==> src/rtl/pic_cw_config_engine.sv <==
// pic_cw_config_engine: ICW1-ICW4 / OCW1-OCW3 decode, init FSM, config/mask/mode registers and command pulses.
// Optional register read-back path is built when PIC_CW_READBACK_EN is defined.
module pic_cw_config_engine #(
    parameter int N_IRQ  = 8,
    parameter int N_CASC = 8
) (
    input  logic              clk,
    input  logic              rst,
    input  logic [7:0]        data_bus_buffer,
    input  logic              cs_neg,
    input  logic              wr_neg,
    input  logic              rd_neg,
    input  logic              a0,
    input  logic              sp_neg,
    output logic              single_mode_flag,
    output logic              level_trigger_flag,
    output logic [4:0]        vector_base,
    output logic [N_CASC-1:0] slaves_connected_flag,
    output logic [2:0]        my_slave_id,
    output logic              aeoi_flag,
    output logic [N_IRQ-1:0]  imr,
    output logic              ocw2_strobe,
    output logic [2:0]        ocw2_cmd,
    output logic [2:0]        ocw2_level,
    output logic              automatic_rotation_mode_flag,
    output logic              special_mask_mode_flag,
    output logic              read_isr_flag,
    output logic              poll_request,
    output logic              cmd_error,
    output logic              ready_to_accept_interrupts_flag,
    output logic [7:0]        data_out,
    output logic              data_out_en
);
    typedef enum logic [2:0] {
        IDLE      = 3'd0,
        WAIT_ICW2 = 3'd1,
        WAIT_ICW3 = 3'd2,
        WAIT_ICW4 = 3'd3,
        READY     = 3'd4
    } state_t;

    state_t     state, state_nx;
    logic       wr_q, ic4;
    logic       we, icw1, a0_wr, in_ready, ocw2, ocw2_bad, ocw3, ocw3_bad;
    logic [7:0] d;

    assign d        = data_bus_buffer;
    assign we       = ~cs_neg & ~wr_neg & wr_q;
    assign icw1     = we & ~a0 & d[4];
    assign a0_wr    = we & a0;
    assign in_ready = (state == READY);
    assign ocw2     = we & in_ready & ~a0 & (d[4:3] == 2'b00);
    assign ocw2_bad = d[6] & ({1'b0, d[2:0]} >= 4'(N_IRQ));
    assign ocw3     = we & in_ready & ~a0 & (d[4:3] == 2'b01) & ~d[7];
    assign ocw3_bad = we & in_ready & ~a0 & (d[4:3] == 2'b01) & d[7];
    assign ready_to_accept_interrupts_flag = in_ready;

    // State register
    always_ff @(posedge clk) begin
        if (rst) state <= IDLE;
        else     state <= state_nx;
    end

    // Initialisation sequencing: ICW1 restarts from anywhere, A0=1 writes advance the WAIT states
    always_comb begin
        state_nx = state;
        if (icw1) begin
            state_nx = WAIT_ICW2;
        end else if (a0_wr) begin
            case (state)
                WAIT_ICW2: state_nx = !single_mode_flag ? WAIT_ICW3 : (ic4 ? WAIT_ICW4 : READY);
                WAIT_ICW3: state_nx = ic4 ? WAIT_ICW4 : READY;
                WAIT_ICW4: state_nx = READY;
                default:   state_nx = state;
            endcase
        end
    end

    // Configuration, mask and mode registers plus one-cycle command pulses
    always_ff @(posedge clk) begin
        if (rst) begin
            wr_q                         <= 1'b1;
            ic4                          <= 1'b0;
            single_mode_flag             <= 1'b0;
            level_trigger_flag           <= 1'b0;
            vector_base                  <= '0;
            slaves_connected_flag        <= '0;
            my_slave_id                  <= '0;
            aeoi_flag                    <= 1'b0;
            imr                          <= '0;
            ocw2_strobe                  <= 1'b0;
            ocw2_cmd                     <= '0;
            ocw2_level                   <= '0;
            automatic_rotation_mode_flag <= 1'b0;
            special_mask_mode_flag       <= 1'b0;
            read_isr_flag                <= 1'b0;
            poll_request                 <= 1'b0;
            cmd_error                    <= 1'b0;
        end else begin
            wr_q         <= wr_neg;
            ocw2_strobe  <= 1'b0;
            poll_request <= 1'b0;
            cmd_error    <= 1'b0;
            if (icw1) begin
                single_mode_flag             <= d[1];
                level_trigger_flag           <= d[3];
                ic4                          <= d[0];
                imr                          <= '0;
                aeoi_flag                    <= 1'b0;
                automatic_rotation_mode_flag <= 1'b0;
                special_mask_mode_flag       <= 1'b0;
                read_isr_flag                <= 1'b0;
            end else if (a0_wr) begin
                case (state)
                    WAIT_ICW2: vector_base <= d[7:3];
                    WAIT_ICW3: begin
                        if (sp_neg) slaves_connected_flag <= d[N_CASC-1:0];
                        else        my_slave_id           <= d[2:0];
                    end
                    WAIT_ICW4: aeoi_flag <= d[1];
                    READY:     imr       <= d[N_IRQ-1:0];
                    default:   ;
                endcase
            end else if (ocw2) begin
                if (ocw2_bad) begin
                    cmd_error <= 1'b1;
                end else begin
                    ocw2_cmd    <= d[7:5];
                    ocw2_level  <= d[2:0];
                    ocw2_strobe <= 1'b1;
                    if (d[7:5] == 3'b100)      automatic_rotation_mode_flag <= 1'b1;
                    else if (d[7:5] == 3'b000) automatic_rotation_mode_flag <= 1'b0;
                end
            end else if (ocw3) begin
                if (d[1]) read_isr_flag          <= d[0];
                if (d[6]) special_mask_mode_flag <= d[5];
                poll_request <= d[2];
            end else if (ocw3_bad) begin
                cmd_error <= 1'b1;
            end
        end
    end

`ifdef PIC_CW_READBACK_EN
    // Registered read-back: IMR on A0=1, status byte on A0=0; a concurrent write wins
    always_ff @(posedge clk) begin
        if (rst) begin
            data_out    <= '0;
            data_out_en <= 1'b0;
        end else if (~cs_neg & ~rd_neg & ~we) begin
            data_out    <= a0 ? 8'(imr) : {in_ready, state, aeoi_flag, single_mode_flag,
                                           level_trigger_flag, special_mask_mode_flag};
            data_out_en <= 1'b1;
        end else begin
            data_out_en <= 1'b0;
        end
    end
`else
    logic rd_unused;
    assign rd_unused   = rd_neg;
    assign data_out    = '0;
    assign data_out_en = 1'b0;
`endif
endmodule

==> config.mk <==
export PLATFORM = asap7
export DESIGN_NAME = pic_cw_config_engine
export DESIGN_NICKNAME = d
export VERILOG_FILES = /design/src/rtl/pic_cw_config_engine.sv
export SDC_FILE = /design/constraint.sdc
export NUM_CORES = 1
export LEC_CHECK = 0
export ABC_AREA = 1
export BUFFER_PORTS_ARGS = -buffer_cell BUFx2_ASAP7_75t_R
export CAP_MARGIN = 10
export CORE_MARGIN = 0.5
export CORE_UTILIZATION = 45
export CORNER = WC
export DETAILED_ROUTE_END_ITERATION = 6
export PLACE_DENSITY = 0.79
export SKIP_LAST_GASP = 1
export SYNTH_ARGS = -nofsm -noshare
export SYNTH_HDL_FRONTEND = slang
export SYNTH_SLANG_ARGS = --single-unit
export TNS_END_PERCENT = 20
==> constraint.sdc <==
# times in ps, capacitances in fF
create_clock -name clk -period 810 [get_ports clk]
set_input_delay 81 -clock clk [delete_from_list [all_inputs] [get_ports clk]]
set_output_delay 81 -clock clk [all_outputs]
set_load 1 [all_outputs]
# Word-level counts from Yosys, hierarchy flattened
# Cells that the tools add are included.
# W data, S select, Z words.
# totals
ff_bits	44
input_bits	15
# classes
bitwise	20
mux	9
reduce_logical	21
n_eq_ne	6
# ops
op	count
$reduce_and A4 Y1	4
$and A1 B1 Y1	11
$reduce_or A5 Y1	2
$not A1 Y1	9
$pmux W3 S3	1
$reduce_and A3 Y1	3
$reduce_and A2 Y1	4
$eq A3 B2 Y1 const B	2
$eq A3 B3 Y1 const B	2
$mux W1	6
$mux W3	2
$reduce_bool A2 Y1	2
$reduce_bool A4 Y1	1
$eq A3 B1 Y1 const B	1
$logic_not A3 Y1	1
$reduce_bool A3 Y1	1
$reduce_or A3 Y1	1
$eq A2 B1 Y1 const B	1
$logic_not A2 Y1	1
$reduce_or A2 Y1	1

# Depth between registers and ports, before layout
# Gate-level depths: netlist of run 1.
# depth
ltp_word	9
ltp_mapped	8
ltp_nobuf	8

# Worst setup path before layout of run 1
# No wires, ideal clock.
# synth_path
path_kind	flip-flop to flip-flop
startpoint	register state[0]
endpoint	register imr[6]
arrival_ps	340.9
setup_time_ps	26.8
path_stages_with_launch	9
period_less_slack_ps	367.8
path_slack_ps	442.2
path_buffers	2
path_cell_list	DFFHQNx1 -> NAND2x2 -> NOR2x2 -> INVx4 -> NOR2x2 -> BUFx6f -> NAND2x1 -> OA211x2 -> BUFx6f
# synth_via
elab_chain_len	2
# synth_rtl
item	line_no	text
from (decl)	42	state_t state, state_nx;
from (signal assigned)	61	else state <= state_nx;
$eq A3 B3 Y1	-	
named net ready_to_accept_interrupts_flag	30	output logic ready_to_accept_interrupts_flag,
$reduce_and A2 Y1 (no line)	-	
to (signal assigned)	121	READY: imr <= d[N_IRQ-1:0];
to (decl)	21	output logic [N_IRQ-1:0] imr,
# The timed path passes the listed nets, and every way through them passes these cells.
# A chain may end at the register's enable or synchronous reset.

# Worst setup path after layout of run 1
# layout_path
startpoint	register wr_q
endpoint	register slaves_connected_flag[5]
# layout_via
elab_chain_len	5
# layout_rtl
item	line_no	text
from (decl)	43	logic wr_q, ic4;
from (signal assigned)	100	wr_q <= wr_neg;
$and A1 B1 Y1 (*)	48	assign we = ~cs_neg & ~wr_neg & wr_q;
$and A1 B1 Y1 (2 in series)	49	assign icw1 = we & ~a0 & d[4];
$not A1 Y1 (no line)	-	
$reduce_and A4 Y1 (no line) (*)	-	
to (signal assigned)	117	if (sp_neg) slaves_connected_flag <= d[N_CASC-1:0];
to (decl)	18	output logic [N_CASC-1:0] slaves_connected_flag,
# Mark *: on every way between the ends. The rest lies on a longest branch, timed or not.

==> impl_metrics.csv, run 1 <==
group,metric,value,unit
drt,avgRoutedWirePerCell,1.45,um
grt,grt_pass1_vias,2101,
yosys,async_flop_share,0,%
critical_path,r2r_start,"wr_q",
clock_tree,clk_path_buf_depth,2,
floorplan,core,74.6,um^2
final_layout,seq_area,12.8,um^2
power_and_ir_drop,total_power,0.0886,mW
timing,clock-skew-final,7.57,ps
clock_tree,cts_num_sinks,44,
grt,m2_usage,16.4,%
critical_path,crit_cells,6,
final_layout,layout_commonest_cell,"INVx1",
floorplan,row_count,32,
critical_path,criticalPathCategory,"reg2reg",
timing,period_minus_slack,438,ps
grt,grt_max_degree,21,
yosys,synthAdderAreaFrac,0,%
job,drv_cap,0,
grt,busiest_layer,"M2",
drt,routed_wl,534,um
yosys,synth_area,34.1,um^2
final_layout,antennaDiodeCount,0,
yosys,syn_avg_cell_area,0.125,um^2
critical_path,worst-path-buf-inv,1,
critical_path,path_delay_family,"simple AND/OR/NAND/NOR gates",
final_layout,fin_nets,318,
critical_path,critPathRequiredTime,867,ps
grt,grt_util_m4,3.13,%
clock_tree,clkTransAtPathRegs,60,ps
grt,grt_use_total,7.31,%
yosys,syn_inst,273,
critical_path,cpMaxStageDelayCell,"AND3x1",
timing,timing.setup.tns,0,ps
placement,dp.final_hpwl,420,um
clock_tree,htree_levels,2,
drt,drt_iter0_drc,34,
critical_path,ff2ff_setup_slack,372,ps
clock_tree,cts_root_buf,"BUFx2",
critical_path,crit_path_end,"slaves_connected_flag[5]",
placement,gp_congestion,0.512,
clock_tree,insertion_delay,82,ps
yosys,synth_comb_area_leader,"simple AND/OR/NAND/NOR gates",
critical_path,cp_cell_sequence,"NOR3x2, NAND2x2, INVx1, AND3x1, NAND3x1, AOI21x1",
placement,portBuffers,53,
floorplan,pin_count,64,
timing,max_clock_freq,2290,MHz
power_and_ir_drop,powerDensity,2340,nW/um^2
critical_path,worstPathArrival,495,ps
clock_tree,cts_tree,"built",
yosys,synth.distinct_cells,26,
yosys,yosys_warnings,1,
final_layout,multiInputGateArea,15.2,um^2
final_layout,area_growth,11.0,%
yosys,synthXorXnorAreaFrac,0,%
drt,viasPerCell,5.80,
power_and_ir_drop,p_leak,465,nW
final_layout,fill_cells,360,
final_layout,drive_gt1_share,30.9,%
floorplan,die_area,94.1,um^2
critical_path,worst_r2r_path_depth,6,
critical_path,endpoint_kind,"flop",
critical_path,cp-start-kind,"flop",
timing,timing.final.hold_violations,0,
power_and_ir_drop,peakVddDrop,0.634,mV
yosys,synth_ff_type,"DFFHQNx1",
final_layout,final_cell_mix,"60 x INVx1, 58 x BUFx2, 44 x DFFHQNx1",
timing,worstMarginPinSlew,228,ps
clock_tree,ctsHoldBuffers,0,
floorplan,start_util,45.6,%
timing,slew_viol_final,0,
drt,drc,0,
timing,fin_crit_sh,54.0,%
status,status,"finished clean",
clock_tree,cts_resized,0,
grt,grt_pass1_wl,905,um
timing,grt_setup_unrepaired,"false",
yosys,yosys.area_share.simple,23.6,%
critical_path,startpoint,"wr_q",
timing,relSlewSlack,28.6,%
floorplan,fp.dieW,9.70,um
yosys,synth_compound_area_share,21.0,%
critical_path,cp_max_fo,11,
grt,grtUsagem3,13.9,%
critical_path,worst_path_largest_cell_delay,134,ps
clock_tree,cts_buffers,5,
yosys,seq_area_frac_synth,37.7,%
clock_tree,postCtsSetupBuffers,0,
grt,gr-total-overflow,0,
yosys,synth-seq-cells,44,
drt,firstDrtPassIters,3,
timing,setup_violations,0,
drt,num_vias,2134,
drt,ant_nets,0,
floorplan,die_y,9.70,um
critical_path,timing.rr.end,"slaves_connected_flag[5]",
worst_hold_path,worstHoldPathType,"in2reg",
-- synthesized netlist by cell type, types with 2 or more instances --
library cell / number / area (um^2)
INVx1: 60 / 2.62
DFFHQNx1: 44 / 12.8
BUFx2: 27 / 1.97
NAND2x1: 18 / 1.57
AOI21x1: 16 / 1.87
NAND3x1: 16 / 2.57
OA211x2: 16 / 1.87
NOR2x1: 14 / 1.22
OAI21x1: 14 / 1.63
AOI211x1: 7 / 1.22
BUFx3: 6 / 0.525
BUFx6f: 5 / 0.729
NAND2x2: 4 / 0.583
NOR2x2: 4 / 0.583
OR3x1: 4 / 0.350
AO21x1: 3 / 0.262
OA21x2: 3 / 0.306
AND2x2: 2 / 0.175
AND3x1: 2 / 0.175
NOR3x1: 2 / 0.321
-- power by group --
part	total (mW)	switching, mW	internal [mW]	leakage, nW
Sequential	0.0508	0.000184	0.0505	111
Clock	0.0307	0.0158	0.0148	15.1
Combinational	0.00708	0.00515	0.00159	339
-- metrics by stage --
stage / util [%] / cell area [um^2] / hold WS [ps] / cells / worst slack (ps)
2_1_floorplan: - / 34.4 / 82.5 / 281 / 442
3_3_place_gp: 49.5 / 36.9 / 85.5 / 360 / 368
3_5_place_dp: 49.5 / 36.9 / 84.8 / 360 / 364
4_1_cts: 50.6 / 37.8 / 30.7 / 368 / 373
5_1_grt: 50.6 / 37.8 / 26.4 / 368 / 354
6_report: 50.6 / 37.8 / 32.2 / 368 / 372
-- cells by family (layout without fill, tap and decap cells) --
logic type / count (synthesis) / count (layout)
simple gates: 69 / 69
flops: 44 / 44
compound gates: 59 / 59
other cells: 1 / 9
buf+inv: 100 / 123
-- state kept, by name, summed over array words and instances (netlist names), 3 cells and up --
| register | count |
|---|---|
| imr | 8 |
| my_slave_id | 3 |
| ocw2_cmd | 3 |
| ocw2_level | 3 |
| slaves_connected_flag | 8 |
| state | 3 |
| vector_base | 5 |
-- layer usage --
| layer | vias up | wire length (um) |
|---|---|---|
| M2 | 1098 | 210 |
| M6 | 0 | 0 |
| M1 | 876 | - |
| M5 | 0 | 19 |
| M3 | 125 | 254 |
| M4 | 35 | 49 |
| M7 | - | 0 |
-- how the worst min path moves through the flow --
stage,depth (start not counted),endpoint,start
after floorplan,1,ocw2_level[2],ocw2_level[2]
after global placement,1,ocw2_cmd[1],ocw2_cmd[1]
after detailed placement,1,ocw2_level[2],ocw2_level[2]
after CTS,2,wr_q,wr_neg
after global routing,2,wr_q,wr_neg
final,2,wr_q,wr_neg
-- area by class of cell --
type | instances | share of cell area, %
timing repair buffer | 53 | 10.2
inverter | 62 | 7.33
tie | 9 | 1.04
multi-input combinational | 128 | 40.2
sequential | 44 | 33.9
tap | 64 | 4.94
clock buffer | 8 | 2.35
No activity file was read; power rests on OpenSTA's default activity.
==> run 2, diff against run 1 <==
--- a/config.mk
+++ b/config.mk
@@ -5,14 +5,14 @@
 export SDC_FILE = /design/constraint.sdc
 export NUM_CORES = 1
 export LEC_CHECK = 0
-export ABC_AREA = 1
+export ABC_AREA = 0
 export BUFFER_PORTS_ARGS = -buffer_cell BUFx2_ASAP7_75t_R
 export CAP_MARGIN = 10
 export CORE_MARGIN = 0.5
 export CORE_UTILIZATION = 45
 export CORNER = WC
 export DETAILED_ROUTE_END_ITERATION = 6
-export PLACE_DENSITY = 0.79
+export PLACE_DENSITY = 0.82
 export SKIP_LAST_GASP = 1
 export SYNTH_ARGS = -nofsm -noshare
 export SYNTH_HDL_FRONTEND = slang
==> constraint.sdc (replaced) <==
# times in ps, capacitances in fF
create_clock -name clk -period 388 [get_ports clk]
set_input_delay 38.8 -clock clk [delete_from_list [all_inputs] [get_ports clk]]
set_output_delay 38.8 -clock clk [all_outputs]
set_load 1 [all_outputs]
==> impl_metrics.csv, run 2 <==
group,metric,value,unit
drt,viasPerCell,5.77,
timing,timing.setup.tns,-1.95,ps
final_layout,seq_area,12.8,um^2
final_layout,fin_nets,308,
clock_tree,clkTransAtPathRegs,65,ps
timing,timing.final.hold_violations,0,
timing,slew_viol_final,0,
critical_path,crit_path_end,"my_slave_id[1]",
floorplan,row_count,30,
grt,gr-total-overflow,0,
timing,fin_crit_sh,100,%
floorplan,die_y,9.36,um
yosys,synth_ff_type,"DFFHQNx1",
final_layout,drive_gt1_share,42.5,%
final_layout,multiInputGateArea,11.4,um^2
clock_tree,htree_levels,2,
critical_path,worstPathArrival,450,ps
yosys,syn_inst,263,
grt,grt_pass1_wl,858,um
clock_tree,cts_buffers,5,
timing,grt_setup_unrepaired,"true",
yosys,synth.distinct_cells,25,
status,violations,"setup timing",
critical_path,worst_r2r_path_depth,5,
timing,setup_violations,4,
floorplan,pin_count,64,
floorplan,start_util,47.0,%
critical_path,ff2ff_setup_slack,-2,ps
final_layout,fill_cells,370,
critical_path,cp_max_fo,6,
drt,drt_iter0_drc,31,
drt,firstDrtPassIters,3,
grt,grt_use_total,7.68,%
grt,grt_pass1_vias,1996,
floorplan,die_area,87.5,um^2
yosys,syn_avg_cell_area,0.119,um^2
yosys,synth_top_area_share,40.8,%
timing,clock-skew-final,8.99,ps
yosys,synth_area_leaders,"DFFHQNx1 41%, OA211x2 13%, NAND2x1 11%",
critical_path,endpoint_kind,"flop",
yosys,async_flop_share,0,%
timing,period_minus_slack,390,ps
clock_tree,cts_num_sinks,44,
placement,portBuffers,53,
critical_path,r2r_start,"wr_q",
status,status,"complete, but fails checks",
yosys,synth-seq-cells,44,
power_and_ir_drop,powerDensity,4800,nW/um^2
yosys,yosys_warnings,1,
drt,ant_nets,0,
worst_hold_path,worstHoldPathType,"in2reg",
grt,grt_max_degree,25,
timing,worstMarginPinSlew,97.4,ps
final_layout,layout_commonest_cell,"BUFx2",
final_layout,area_growth,9.61,%
critical_path,startpoint,"wr_q",
power_and_ir_drop,peakVddDrop,1.60,mV
final_layout,reg.largest.list,"imr (8), slaves_connected_flag (8), vector_base (5)",
job,drv_cap,0,
critical_path,critPathRequiredTime,449,ps
power_and_ir_drop,p_leak,492,nW
clock_tree,cts_tree,"built",
critical_path,timing.rr.end,"my_slave_id[1]",
floorplan,fp.dieW,9.36,um
critical_path,criticalPathCategory,"reg2reg",
timing,max_clock_freq,2570,MHz
yosys,yosysTopAreaCell,"DFFHQNx1",
clock_tree,insertion_delay,83,ps
timing,layout_setup_ws,-1.53,ps
drt,drc,0,
placement,dp.final_hpwl,380,um
drt,avgRoutedWirePerCell,1.47,um
floorplan,core,66.9,um^2
drt,routed_wl,522,um
placement,gp_congestion,0.510,
clock_tree,clk_path_buf_depth,2,
yosys,synth_area,31.4,um^2
drt,num_vias,2043,
timing,relSlewSlack,69.6,%
yosys,seq_area_frac_synth,40.8,%
power_and_ir_drop,total_power,0.165,mW
final_layout,final_cell_mix,"70 x BUFx2, 50 x INVx1, 44 x DFFHQNx1",
critical_path,cp-start-kind,"flop",
final_layout,antennaDiodeCount,0,
clock_tree,cts_root_buf,"BUFx2",
yosys,synth.most_common_cell,"INVx1",
yosys,synth_common_cells,"51 x INVx1, 44 x DFFHQNx1, 38 x NAND2x1",
## run 2: through the flow
stage	worst slack [ps]	hold slack [ps]	area, um^2	std cells	utilization, %
2_1_floorplan	-27.0	42.1	32.2	271	-
3_3_place_gp	7.78	82.1	33.2	338	49.7
3_5_place_dp	-1.67	82.6	33.2	338	49.7
4_1_cts	-4.01	2.11	34.2	351	51.1
5_1_grt	-8.12	0.273	34.4	354	51.5
6_report	-1.53	8.27	34.4	354	51.5
## run 2: worst min-delay path by stage
stage,start,endpoint,slack (ps),depth (start not counted)
after floorplan,data_bus_buffer[7],cmd_error,42,1
after global placement,rst,wr_q,82,2
after detailed placement,rst,wr_q,83,2
after CTS,data_bus_buffer[3],poll_request,2,2
after global routing,data_bus_buffer[6],slaves_connected_flag[6],0.3,2
final,data_bus_buffer[6],slaves_connected_flag[6],8,2
## run 2: what timing repair did
item	4_1_cts	5_1_grt
gates resized for setup	1	0
endpoints found under the setup margin	8	21
hold buffers	5	2
pin swaps	0	5
setup buffers	0	1
hold endpoints to repair	4	2
## run 2: cell type report
class                      count  area share, %
tap                           60           5.08
clock buffer                   5           1.06
sequential                    44           37.3
clock inverter                 3          0.635
inverter                      51           6.52
tie                            9           1.14
multi-input combinational    113           33.2
timing repair buffer          69           15.1
## run 2: cells by family (layout without fill, tap and decap cells)
family	count (synthesis)	count (layout)	synth area share [%]
buf+inv	105	128	23.1
other cells	1	9	0.139
flops	44	44	40.8
simple gates	70	70	20.1
compound gates	43	43	15.8
## run 2: worst max-delay path: stages (launching register included)
cell	delay, ps
DFFHQNx1	99
OR3x1	55
OR3x2	63
OR4x1	82
NAND2x1	26
OA211x2	42
## run 2: per-layer routing
| metal | track usage [%] | up-vias | wire length (um) |
|---|---|---|---|
| M3 | 14.8 | 106 | 246 |
| M1 | - | 850 | - |
| M5 | 2.69 | 0 | 19 |
| M6 | 0 | 0 | 0 |
| M2 | 17.6 | 1051 | 216 |
| M4 | 2.54 | 36 | 40 |
| M7 | 0 | - | 0 |
## run 2: report_power, final
group	internal [mW]	switching, mW
sequential	0.106	0.000353
combinational	0.00413	0.00666
clock	0.0132	0.0350
==> run 3, diff against run 2 <==
--- a/config.mk
+++ b/config.mk
@@ -12,7 +12,7 @@
 export CORE_UTILIZATION = 45
 export CORNER = WC
 export DETAILED_ROUTE_END_ITERATION = 6
-export PLACE_DENSITY = 0.82
+export PLACE_DENSITY = 0.79
 export SKIP_LAST_GASP = 1
 export SYNTH_ARGS = -nofsm -noshare
 export SYNTH_HDL_FRONTEND = slang
==> constraint.sdc (replaced) <==
# times in ps, capacitances in fF
create_clock -name clk -period 420 [get_ports clk]
set_input_delay 42 -clock clk [delete_from_list [all_inputs] [get_ports clk]]
set_output_delay 42 -clock clk [all_outputs]
set_load 1 [all_outputs]
==> impl_metrics.csv, run 3 (synthesized netlist as in run 2, its figures left out) <==
group,metric,value,unit
status,status,"finished clean",
grt,grt_use_total,7.89,%
critical_path,critPathRequiredTime,484,ps
final_layout,multiInputGateArea,11.3,um^2
clock_tree,clkTransAtPathRegs,62,ps
timing,worstMarginPinSlew,111,ps
drt,avgRoutedWirePerCell,1.53,um
drt,num_vias,2066,
power_and_ir_drop,total_power,0.167,mW
floorplan,fp.dieW,9.36,um
power_and_ir_drop,p_seq_share,58.6,%
critical_path,crit_top_cell,"OR5x1",
timing,period_minus_slack,410,ps
placement,portBuffers,53,
timing,setup_violations,0,
grt,gr-total-overflow,0,
grt,grt_max_degree,27,
clock_tree,cts_root_buf,"BUFx2",
critical_path,ff2ff_setup_slack,10,ps
timing,timing.final.hold_violations,0,
worst_hold_path,hold_path_depth,2,
critical_path,cp-start-kind,"flop",
final_layout,fin_nets,305,
floorplan,row_count,30,
power_and_ir_drop,clkPwrFrac,35.4,%
worst_hold_path,worstHoldPathType,"in2reg",
timing,grt_setup_unrepaired,"false",
worst_hold_path,hold_path_end,"poll_request",
timing,hold-worst-slack,7.85,ps
final_layout,layout_commonest_cell,"BUFx2",
critical_path,cpMaxStageDelayCell,"DFFHQNx1",
placement,place_inst,338,
critical_path,cp_cell_sequence,"OR5x1, OR5x1, BUFx2, NAND2x1, OA211x2",
floorplan,start_util,47.0,%
timing,max_clock_freq,2440,MHz
power_and_ir_drop,powerDensity,4870,nW/um^2
clock_tree,cts_tree,"built",
final_layout,seq_area,12.8,um^2
critical_path,endpoint_kind,"flop",
critical_path,r2r_start,"wr_q",
job,drv_cap,0,
critical_path,criticalPathCategory,"reg2reg",
final_layout,area_growth,9.19,%
clock_tree,clk_path_buf_depth,2,
timing,fin_crit_sh,97.6,%
worst_hold_path,hp-start,"data_bus_buffer[3]",
drt,drt_iter0_drc,34,
clock_tree,htree_levels,2,
timing,timing.setup.tns,0,ps
critical_path,worst_r2r_path_depth,5,
critical_path,timing.rr.end,"ocw2_cmd[0]",
power_and_ir_drop,comb_power_share,6.0,%
drt,ant_nets,0,
floorplan,pin_count,64,
critical_path,worstPathArrival,473,ps
floorplan,die_area,87.5,um^2
power_and_ir_drop,switching_share,22.2,%
drt,routed_wl,536,um
power_and_ir_drop,p_sw,0.0371,mW
floorplan,die_y,9.36,um
grt,grt_pass1_wl,868,um
clock_tree,cts_buffers,5,
drt,firstDrtPassIters,2,
final_layout,drive_gt1_share,40.9,%
timing,clock-skew-final,10.5,ps
drt,drc,0,
clock_tree,insertion_delay,83,ps
critical_path,worst_path_largest_cell_delay,99,ps
power_and_ir_drop,peakVddDrop,1.57,mV
placement,dp.final_hpwl,377,um
final_layout,antennaDiodeCount,0,
placement,gp_congestion,0.503,
clock_tree,postCtsSetupBuffers,0,
power_and_ir_drop,p_leak,487,nW
final_layout,stdcell_count,351,
timing,relSlewSlack,65.4,%
final_layout,final_cell_mix,"69 x BUFx2, 51 x INVx1, 44 x DFFHQNx1",
critical_path,cp_max_fo,12,
grt,grt_pass1_vias,1930,
final_layout,reg.largest.list,"imr (8), slaves_connected_flag (8), vector_base (5)",
drt,dr_wl_m4,50,um
final_layout,fill_cells,395,
floorplan,core,66.9,um^2
timing,slew_viol_final,0,
clock_tree,cts_num_sinks,44,
drt,viasPerCell,5.89,
drt,wirelength_m2,218,um
drt,wl_m3,245,um
power_and_ir_drop,intPower,0.130,mW
[run 3: area by class of cell]
cell class	instances	share of cell area (%)
Sequential cell	44	37.4
Multi-Input combinational cell	113	33.0
Timing Repair Buffer	66	14.3
Inverter	51	6.50
Tap cell	60	5.10
Clock buffer	8	2.59
Tie cell	9	1.15
[run 3: how the worst max path moves through the flow]
stage | startpoint | cells after the start | endpoint
global placement | wr_q | 5 | vector_base[0]
detailed placement | wr_q | 5 | vector_base[0]
finish | wr_q | 5 | ocw2_cmd[0]
global route | wr_q | 5 | my_slave_id[1]
CTS | wr_q | 5 | vector_base[0]
floorplan | wr_q | 8 | slaves_connected_flag[2]
[run 3: critical path: cells and delay by family, from the launching register on]
family / cells / cell delay, ps
AO/OA/AOI/OAI: 1 / 41
buffers and inverters: 1 / 59
flip-flops: 1 / 99
AND/OR/NAND/NOR: 3 / 188
[run 3: routing by layer]
metal  share of wire, %  track usage, %
M7                    0               0
M6                    0               0
M5                  3.9            3.28
M4                  9.3            2.40
M3                   46            14.2
M2                   41            18.9
[run 3: stage by stage]
step	instance area, um^2	setup slack (ps)	util (%)
final	34.3	10.1	51.3
after global routing	34.3	1.19	51.3
after global placement	33.0	24.0	49.4
after CTS	34.2	9.99	51.1
after floorplan	31.8	2.98	-
after detailed placement	33.0	22.1	49.4
[run 3: power groups by stage]
| stage | logic, mW | clock network (mW) | registers, mW |
|---|---|---|---|
| 2_1_floorplan | 0.00634 | 0 | 0.102 |
| 4_1_cts | 0.00990 | 0.0596 | 0.0979 |
| 3_3_place_gp | 0.00943 | 0 | 0.102 |
| 3_5_place_dp | 0.00951 | 0 | 0.102 |
| 6_report | 0.0100 | 0.0592 | 0.0979 |
| 5_1_grt | 0.0107 | 0.0628 | 0.0980 |
[run 3: timing repair]
action	CTS	global route
setup endpoints to repair	0	3
endpoints found under the hold margin	2	1
gates resized for setup	0	1
hold buffers	4	1
